## src/rtl/mmio_port_responder.sv

```systemverilog
// Byte-wide MMIO responder at 0xFB..0xFF: synchronized input pin, rising-edge
// counter, LED register and a programmable square-wave tone generator.
module mmio_port_responder #(
    parameter int unsigned SYNC_STAGES = 2,
    parameter logic [15:0] PERIOD_RST  = 16'h0000
) (
    input  logic       CLK,
    input  logic       RESET,
    input  logic [7:0] ADDR,
    input  logic [7:0] WDATA,
    input  logic       WE,
    output logic [7:0] RDATA,
    output logic       HIT,
    input  logic       IN_PIN,
    output logic [7:0] LED,
    output logic       TONE
);

    logic [SYNC_STAGES-1:0] sync_q;
    logic                   in_s;
    logic                   in_prev;
    logic                   in_rise;
    logic [7:0]             led_q;
    logic [7:0]             ecnt;
    logic [7:0]             lo_shadow;
    logic [15:0]            period;
    logic [15:0]            tone_cnt;
    logic                   tone_q;
    logic                   wr_led;
    logic                   wr_ecnt;
    logic                   wr_plo;
    logic                   wr_phi;

    assign HIT     = (ADDR >= 8'hFB);
    assign wr_led  = WE && (ADDR == 8'hFC);
    assign wr_ecnt = WE && (ADDR == 8'hFD);
    assign wr_plo  = WE && (ADDR == 8'hFE);
    assign wr_phi  = WE && (ADDR == 8'hFF);

    assign in_s    = sync_q[SYNC_STAGES-1];
    assign in_rise = in_s && !in_prev;
    assign LED     = led_q;
    assign TONE    = tone_q;

    // Shift register: IN_PIN enters at bit 0, in_s is the oldest stage.
    always_ff @(posedge CLK or posedge RESET) begin
        if (RESET) begin
            sync_q  <= '0;
            in_prev <= 1'b0;
        end else begin
            sync_q  <= {sync_q[SYNC_STAGES-2:0], IN_PIN};
            in_prev <= in_s;
        end
    end

    // A clear in the same cycle as an edge discards that edge.
    always_ff @(posedge CLK or posedge RESET) begin
        if (RESET) begin
            ecnt <= 8'h00;
        end else if (wr_ecnt) begin
            ecnt <= 8'h00;
        end else if (in_rise) begin
            ecnt <= ecnt + 8'd1;
        end
    end

    always_ff @(posedge CLK or posedge RESET) begin
        if (RESET) begin
            led_q     <= 8'h00;
            lo_shadow <= 8'h00;
        end else begin
            if (wr_led) led_q <= WDATA;
            if (wr_plo) lo_shadow <= WDATA;
        end
    end

    // A commit restarts the waveform and takes priority over counting.
    always_ff @(posedge CLK or posedge RESET) begin
        if (RESET) begin
            period   <= PERIOD_RST;
            tone_cnt <= 16'h0000;
            tone_q   <= 1'b0;
        end else if (wr_phi) begin
            period   <= {WDATA, lo_shadow};
            tone_cnt <= 16'h0000;
            tone_q   <= 1'b0;
        end else if (period == 16'h0000) begin
            tone_cnt <= 16'h0000;
            tone_q   <= 1'b0;
        end else if (tone_cnt == period - 16'd1) begin
            tone_cnt <= 16'h0000;
            tone_q   <= ~tone_q;
        end else begin
            tone_cnt <= tone_cnt + 16'd1;
        end
    end

    always_comb begin
        RDATA = 8'h00;
        case (ADDR)
            8'hFB:   RDATA = {7'b0, in_s};
            8'hFC:   RDATA = led_q;
            8'hFD:   RDATA = ecnt;
            8'hFE:   RDATA = period[7:0];
            8'hFF:   RDATA = period[15:8];
            default: RDATA = 8'h00;
        endcase
    end

endmodule

```

## config.mk

```make
export PLATFORM = ihp-sg13g2
export DESIGN_NAME = mmio_port_responder
export DESIGN_NICKNAME = d
export VERILOG_FILES = /design/src/rtl/mmio_port_responder.sv
export SDC_FILE = /design/constraint.sdc
export NUM_CORES = 1
export LEC_CHECK = 0
export BUFFER_PORTS_ARGS = -buffer_cell sg13g2_buf_1
export CAP_MARGIN = 20
export CORE_MARGIN = 20
export CORE_UTILIZATION = 50
export CTS_BUF_LIST = sg13g2_buf_8
export CTS_CLUSTER_DIAMETER = 60
export DETAILED_ROUTE_END_ITERATION = 10
export HOLD_SLACK_MARGIN = 0.1
export PLACE_DENSITY = 0.71
export SETUP_SLACK_MARGIN = 0.3
export SYNTH_ARGS = -nofsm -noshare
export SYNTH_HDL_FRONTEND = slang
export SYNTH_SLANG_ARGS = --single-unit
```

## constraint.sdc

```tcl
create_clock -name CLK -period 2 [get_ports CLK]
set_input_delay 0.2 -clock CLK [delete_from_list [all_inputs] [get_ports CLK]]
set_output_delay 0.2 -clock CLK [all_outputs]
set_load 0.005 [all_outputs]
```

==> results of run 1 <==
[kinds of logic (layout without fill, tap and decap cells)]
family / after synthesis / in the layout / synth area share (%)
AOI/OAI and AO/OA: 17 / 17 / 2.98
DFF: 60 / 60 / 50.8
and+or+nand+nor: 113 / 113 / 18.3
xor gates and xnor gates: 37 / 37 / 9.28
muxes: 43 / 43 / 16.0
buffers and inverters: 20 / 89 / 2.70
[synthesized netlist by cell type, types with 5 or more instances]
library cell / count
nor2_1: 35
a21oi_1: 10
xor2_1: 18
xnor2_1: 19
mux2_1: 34
dfrbpq_1: 60
buf_1: 5
nand2_1: 14
nor3_1: 5
nor2b_1: 14
mux4_1: 7
inv_1: 10
nor4_1: 6
nand3_1: 8
[per-layer routing]
metal / vias up / part of all wire (%)
Metal1: 1203 / -
Metal2: 991 / 57
Metal3: 26 / 42
Metal4: 0 / 1.0
Metal5: - / 0
[how the worst max path moves through the flow]
stage                                from                     end  depth (start not counted)
global route        period[0]$_DFFE_PP0P_  tone_cnt[13]$_DFF_PP0_                          8
floorplan           period[0]$_DFFE_PP0P_   tone_cnt[9]$_DFF_PP0_                          9
global placement    period[1]$_DFFE_PP0P_  tone_cnt[14]$_DFF_PP0_                          8
CTS                 period[1]$_DFFE_PP0P_  tone_cnt[13]$_DFF_PP0_                          8
finish              period[0]$_DFFE_PP0P_   tone_cnt[8]$_DFF_PP0_                          8
detailed placement  period[0]$_DFFE_PP0P_  tone_cnt[12]$_DFF_PP0_                          8
[final cells by class]
class | count | area (um^2) | area share, %
Clock buffer | 17 | 401 | 6.11
Clock inverter | 4 | 21.8 | 0.332
Inverter | 10 | 54.4 | 0.830
Multi-Input combinational cell | 210 | 2700 | 41.2
Sequential cell | 60 | 2940 | 44.8
Timing Repair Buffer | 58 | 441 | 6.72
[repair_timing]
item                                    in CTS  in global routing
setup buffers                                0                  2
endpoints found under the setup margin       0                 17
endpoints found under the hold margin        1                  0
resized for setup                            0                  3
hold buffers                                 1                  0
[registers in the layout, summed over array words and instances, names as in the netlist]
signal     count
period        16
LED            8
ecnt           8
tone_cnt      16
lo_shadow      8
in_prev        1
TONE           1
sync_q         2
[critical path: cells and delay by family, from the launching register on]
family	cells	cell delay, ps
simple gates	5	850
flops	1	230
compound gates	2	230
buf+inv	1	150
[stage by stage]
step	hold slack [ps]	cell area, um^2
CTS	194	6530
detailed placement	187	6090
global placement	186	6090
global route	191	6560
floorplan	184	5790
finish	193	6560
[where the power goes]
group	switching (mW)	total (mW)	internal (mW)
clock network	0.337	0.959	0.622
logic	0.160	0.376	0.216
registers	0.121	1.98	1.86
==> out/qor.yml, run 1 <==
status:
  status: "finished, violations left"
  violations: "max-fanout violations"
placement:
  place_ws_ps: 314
  gp_congestion: 0.497
  port_buffers: 37
  dpl.hpwl_um: 7760
  dp.cells: 335
final_layout:
  finalNetCount: 377
  final_util_pct: 60.0
  area_growth_syn_to_layout_pct: 13.4
  fin_cells: 359
  layout_commonest_cell: "dfrbpq_1"
  antennaDiodeCount: 0
  drive_gt1_share_pct: 8.08
  fillers: 545
  final_cell_mix: "dfrbpq_1, buf_1, nor2_1"
clock_tree:
  cts.sinks: 60
  htreeDepth: 4
  clock_latency_ps: 220
  cts_root_buffer: "buf_8"
  cts_buffers: 17
  clk_pin_slew_ps: 30
  tritoncts: "built"
  clock_path_buffers: 2
critical_path:
  slowest_delay_ps: 230
  end_kind: "flop"
  rrSetupSlack_ps: 440
  reg2reg_from: "period[0]$_DFFE_PP0P_"
  cp_slowest_cell: "dfrbpq_1"
  start_kind: "flop"
  crit_type: "flop to flop"
  cp_max_fo: 8
  rr_endpoint: "tone_cnt[8]$_DFF_PP0_"
  cp.required_ps: 2100
  cp.arrival_ps: 1660
  rr_worst_depth: 8
  crit_chain: "nor4_2, nand3_1, nor4_1, a21oi_1, or4_1, o21ai_1, buf_2, nor2_1"
power_and_ir_drop:
  vdd_ir_drop_max_uv: 4360
  leakagePower_nw: 314
  power.density_nw_per_um2: 506
  power_mw: 3.32
yosys:
  ys.flop_type: "dfrbpq_1"
  netlist_instances: 290
  yosys_warnings: 1
  ys_seq_area_share_pct: 50.8
  synth-seq-cells: 60
  netlist.area_leader.share_pct: 50.8
  syn-cell-area_um2: 5790
  synthTopCellsByArea: "dfrbpq_1, mux2_1, xnor2_1"
  ys_types: 34
  syn_nets: 310
  synth_area_per_cell_um2: 20.0
  yosysTopAreaCell: "dfrbpq_1"
floorplan:
  ios: 38
  fp.dieArea_um2: 21800
  die_w_um: 148
  core_um2: 10900
  initial_core_util_pct: 53.0
  rows: 27
  num_tap_cells: 0
  die_h_um: 148
timing:
  setup_viol: 0
  drv_fanout: 1
  rsz0062_at_grt: "false"
  layout_worst_path_cycle_share_pct: 77.8
  finalCriticalPeriod_ps: 1560
  finalClockSkew_ps: 3.55
  finalMaxSlewViolations: 0
  hold_violations: 0
  clock.fmax_mhz: 643
  slew_headroom_pct: 81.1
  setup_slack_ps: 444
  worstMarginPinSlew_ps: 474
  setup_tns_ps: 0
worst_hold_path:
  min-delay-path-class: "flop to flop"
  hold_path.startpoint: "sync_q[0]$_DFF_PP0_"
  min_path_cells: 0
  whs_endpoint: "sync_q[1]$_DFF_PP0_"
routing:
  drtIter0Drc: 114
  drtPass1Iterations: 4
  route.detailed.drc: 0
  avgRoutedWirePerCell_um: 27.7
  vias_per_cell: 6.18
  wl_um: 9940
  dr_wl_metal3_um: 4150
  via_count: 2220
  antenna_left: 0
  wl_metal4_um: 101
  metal2Wirelength_um: 5700
global_route:
  grt_pass1_wl_um: 15800
  grt_use_metal2_pct: 17.3
  antenna_found_initial: 0
  use_metal4_pct: 0
  track_usage_pct: 6.59
  grt.metal3_usage_pct: 9.99
  grt_pass1_vias: 2348
  overflow: 0
  grt_max_degree: 17
  busiest_layer: "Metal2"
job:
  drv_cap: 0
Power figures use the tool's default switching activity.
==> run 2: changes to the inputs <==
Clock period 2 ns to 1.55 ns, I/O delays scaled along.
==> run 2 against run 1 <==
- the run ends with max-fanout violations, negative setup slack unresolved
- hold slack got worse by 43 ps
- sequential share of layout area down 1.9 points
- cell count up 10%
- setup slack got worse by 460 ps
- design area increased by 4.8%
- highest routed layer unchanged
==> out/qor.yml, run 2 (synthesis results as in run 1) <==
global_route:
  grt_pass1_wl_um: 16300
  grt_pass1_vias: 2443
  antenna_found_initial: 0
  grt_max_degree: 17
  overflow: 0
  track_usage_pct: 6.85
final_layout:
  finalNetCount: 404
  stdcell_area_um2: 6870
  reg.largest.list: "period (16), tone_cnt (16)"
  area_growth_syn_to_layout_pct: 18.8
  antennaDiodeCount: 0
  final_cell_mix: "buf_1, dfrbpq_1, mux2_1"
  drive_gt1_share_pct: 11.4
  fillers: 558
  layout_commonest_cell: "buf_1"
  final_util_pct: 62.9
timing:
  finalClockSkew_ps: 5.08
  finalMaxSlewViolations: 0
  rsz0062_at_grt: "true"
  finalCriticalPeriod_ps: 1560
  holdWs_ps: 149
  worstMarginPinSlew_ps: 233
  hold_violations: 0
  layout_worst_path_cycle_share_pct: 101
  setup_viol: 16
  clock.fmax_mhz: 640
  setup_tns_ps: -134
  drv_fanout: 1
  slew_headroom_pct: 90.7
  setup_slack_ps: -13.4
floorplan:
  core_um2: 10900
  initial_core_util_pct: 53.0
  die_w_um: 148
  ios: 38
  num_tap_cells: 0
  fp.dieArea_um2: 21800
  rows: 27
  die_h_um: 148
critical_path:
  rr_worst_depth: 10
  cp_max_fo: 8
  end_kind: "flop"
  crit_type: "flop to flop"
  start_kind: "flop"
  cp.required_ps: 1660
  cp.arrival_ps: 1670
clock_tree:
  clock_latency_ps: 230
  tritoncts: "built"
  clk_pin_slew_ps: 30
  clock_path_buffers: 2
  cts.sinks: 60
  cts_root_buffer: "buf_8"
  htreeDepth: 4
  cts_buffers: 17
worst_hold_path:
  min_path_cells: 2
  min-delay-path-class: "input pin to flop"
routing:
  wl_um: 10400
  vias_per_cell: 5.90
  metal2Wirelength_um: 5790
  avgRoutedWirePerCell_um: 26.2
  wl_metal4_um: 119
  drtPass1Iterations: 4
  antenna_left: 0
  dr_wl_metal3_um: 4450
  via_count: 2337
  route.detailed.drc: 0
  drtIter0Drc: 100
placement:
  placed_area_um2: 6260
  port_buffers: 37
  gp_congestion: 0.492
  dpl.hpwl_um: 7750
job:
  drv_cap: 0
status:
  status: "finished, violations left"
  violations: "max-fanout violations, negative setup slack"
power_and_ir_drop:
  vdd_ir_drop_max_uv: 5960
  power.density_nw_per_um2: 641
  leakagePower_nw: 290
-- run 2: metrics by stage --
step	power (mW)	std cells	setup WS, ps
3_5_place_dp	3.09	355	15.5
6_report	4.40	396	-13.4
3_3_place_gp	3.07	355	54.1
2_1_floorplan	2.93	290	142
4_1_cts	4.42	395	50.4
5_1_grt	4.57	396	-88.4
-- run 2: worst max-delay path, cell delays in order, from the launching register on --
cell and delay, ps:
dfrbpq_2 200, nor4_2 220, buf_1 120, buf_1 70, nand4_1 120, a21oi_1 100
nor2_1 60, or4_1 210, o21ai_1 140, buf_4 160, nor2_1 40
-- run 2: final timing paths --
path | end | slack (ps) | start
worst min register to register | sync_q[1]$_DFF_PP0_ | 200 | sync_q[0]$_DFF_PP0_
worst max register to register | tone_cnt[5]$_DFF_PP0_ | -10 | period[0]$_DFFE_PP0P_
min in group asynchronous | lo_shadow[4]$_DFFE_PP0P_ | 210 | RESET
worst min-delay path | lo_shadow[4]$_DFFE_PP0P_ | 150 | WDATA[4]
max in group asynchronous | LED[3]$_DFFE_PP0P_ | 880 | RESET
worst max-delay path | tone_cnt[5]$_DFF_PP0_ | -10 | period[0]$_DFFE_PP0P_
-- run 2: layout make-up --
| cell class | instances | area, um^2 | share of cell area (%) |
|---|---|---|---|
| repair buffers | 85 | 650 | 9.45 |
| flip-flops and latches | 60 | 2950 | 42.9 |
| inverters | 10 | 56.2 | 0.819 |
| multi-input cells | 210 | 2740 | 39.9 |
| clock inverters | 14 | 76.2 | 1.11 |
| clock buffers | 17 | 401 | 5.84 |
-- run 2: routing by layer --
metal	up-vias	part of all wire, %	track usage (%)
Metal3	26	43	10.7
Metal1	1267	-	-
Metal4	0	1.1	0
Metal5	-	0	0
Metal2	1044	56	17.5
-- run 2: timing repair --
item | in CTS | in global routing
pin swaps | 10 | 10
resized for setup | 7 | 7
hold buffers | 1 | 0
setup buffers | 8 | 1
endpoints found under the setup margin | 18 | 20
endpoints found under the hold margin | 1 | 0
-- run 2: power breakdown --
| group | internal (mW) | switching (mW) |
|---|---|---|
| sequential | 2.40 | 0.133 |
| clock | 0.823 | 0.481 |
| combinational | 0.304 | 0.260 |
| total | 3.53 | 0.873 |
==> run 3: changes to the inputs <==
Settings changed: BUFFER_PORTS_ARGS -buffer_cell sg13g2_buf_1 to -buffer_cell sg13g2_buf_2, CORE_MARGIN 20 to unset.
==> run 3 against run 2 <==
- the flow still finishes with violations (max-fanout violations, negative setup slack)
- maximum frequency fell by 0.45%
- count of clock-buffer cells in the layout stayed put
- clock skew increased by 1.5 ps
- utilization shrank 2.1 points
- non-clock buffer count decreased by 9
- total power hardly changed
- sequential power about the same
- critical path type unchanged
- largest cell class unchanged
- highest routed layer unchanged
==> out/qor.yml, run 3 (synthesis results as in run 1) <==
status:
  status: "finished, violations left"
  violations: "max-fanout violations, negative setup slack"
timing:
  worstMarginPinSlew_ps: 241
  hold_violations: 0
  finalMaxSlewViolations: 0
  holdWs_ps: 138
  setup_tns_ps: -90.1
  slew_headroom_pct: 90.4
  setup_viol: 8
  clock.fmax_mhz: 637
  finalClockSkew_ps: 6.61
  rsz0062_at_grt: "true"
  layout_worst_path_cycle_share_pct: 101
  drv_fanout: 1
  finalCriticalPeriod_ps: 1570
  setup_slack_ps: -20.4
floorplan:
  rows: 28
  fp.dieArea_um2: 20300
  die_w_um: 143
  initial_core_util_pct: 51.1
  num_tap_cells: 0
  die_h_um: 143
  ios: 38
  core_um2: 11300
final_layout:
  finalNetCount: 395
  reg.largest.list: "period (16), tone_cnt (16)"
  area_growth_syn_to_layout_pct: 19.0
  final_util_pct: 60.8
  final_cell_mix: "dfrbpq_1, buf_2, mux2_1"
  antennaDiodeCount: 0
  layout_commonest_cell: "dfrbpq_1"
  fin_cells: 388
  drive_gt1_share_pct: 21.9
  fillers: 582
routing:
  via_count: 2358
  vias_per_cell: 6.08
  wl_um: 10100
  drtPass1Iterations: 6
  route.detailed.drc: 0
  avgRoutedWirePerCell_um: 26.0
  drtIter0Drc: 124
  antenna_left: 0
critical_path:
  cp.required_ps: 1660
  end_kind: "flop"
  start_kind: "flop"
  rrSetupSlack_ps: -20
  crit_type: "flop to flop"
  cp_max_fo: 7
  cp.arrival_ps: 1680
clock_tree:
  clock_latency_ps: 220
  cts.sinks: 60
  htreeDepth: 4
  tritoncts: "built"
  cts_buffers: 17
  clk_pin_slew_ps: 30
  cts_root_buffer: "buf_8"
  clock_path_buffers: 2
global_route:
  grt_pass1_wl_um: 16300
  antenna_found_initial: 0
  track_usage_pct: 7.39
  grt_max_degree: 17
  overflow: 0
  grt_pass1_vias: 2477
worst_hold_path:
  min-delay-path-class: "input pin to flop"
power_and_ir_drop:
  vdd_ir_drop_max_uv: 4650
  power_mw: 4.40
  leakagePower_nw: 319
  power.density_nw_per_um2: 639
job:
  drv_cap: 0
placement:
  dpl.hpwl_um: 7710
  gp_congestion: 0.490
  dp.cells: 351
  port_buffers: 37
==> run 3: routing by layer <==
metal,up-vias,track usage (%),routed length [um]
Metal2,1061,18.9,5570
Metal5,-,0,0
Metal4,0,0,258
Metal3,49,11.5,4260
Metal1,1248,-,-
==> run 3: layout make-up <==
cell class              instances  area, um^2  area share, %
clock buffers                  17         401           5.82
inverters                      10        56.2          0.817
clock inverters                15        81.6           1.19
flip-flops and latches         60        2940           42.8
multi-input cells             210        2740           39.8
repair buffers                 76         664           9.64
==> run 3: timing repair <==
item                                    in CTS  in global routing
hold endpoints to repair                     1                  0
gates resized for setup                      4                  8
hold buffers                                 1                  0
pin swaps                                   10                  3
endpoints found under the setup margin      17                 20
setup buffers                                4                  0
gates cloned                                 0                  0
==> run 3: worst max-delay path, stage by stage, from the launching register on <==
cell and delay, ps:
dfrbpq_2 190, nor4_2 210, buf_1 120, nand4_1 190, a21oi_2 110, nor2_2 60
or4_1 210, o21ai_1 150, buf_2 170, nor2_1 50
==> run 3: worst paths after layout <==
kind                       depth (start not counted)                  endpoint                  start
max in group asynchronous                          4    period[13]$_DFFE_PP0P_                  RESET
min in group asynchronous                          2        LED[7]$_DFFE_PP0P_                  RESET
setup / recovery                                   9    tone_cnt[14]$_DFF_PP0_  period[0]$_DFFE_PP0P_
hold reg to reg                                    0       sync_q[1]$_DFF_PP0_    sync_q[0]$_DFF_PP0_
hold / removal                                     2  lo_shadow[6]$_DFFE_PP0P_               WDATA[6]
setup reg to reg                                   9    tone_cnt[14]$_DFF_PP0_  period[0]$_DFFE_PP0P_
==> run 3: stage by stage <==
stage / area (um^2) / setup WS, ps
after floorplan: 5830 / 142
after CTS: 6860 / 54.2
final: 6890 / -20.4
after global routing: 6890 / -100
after detailed placement: 6330 / 15.8
after global placement: 6330 / 77.6
==> run 3: power by group <==
| group | internal [mW] | total (mW) | switching (mW) |
|---|---|---|---|
| clock network | 0.825 | 1.32 | 0.490 |
| registers | 2.40 | 2.54 | 0.137 |
| logic | 0.300 | 0.544 | 0.244 |
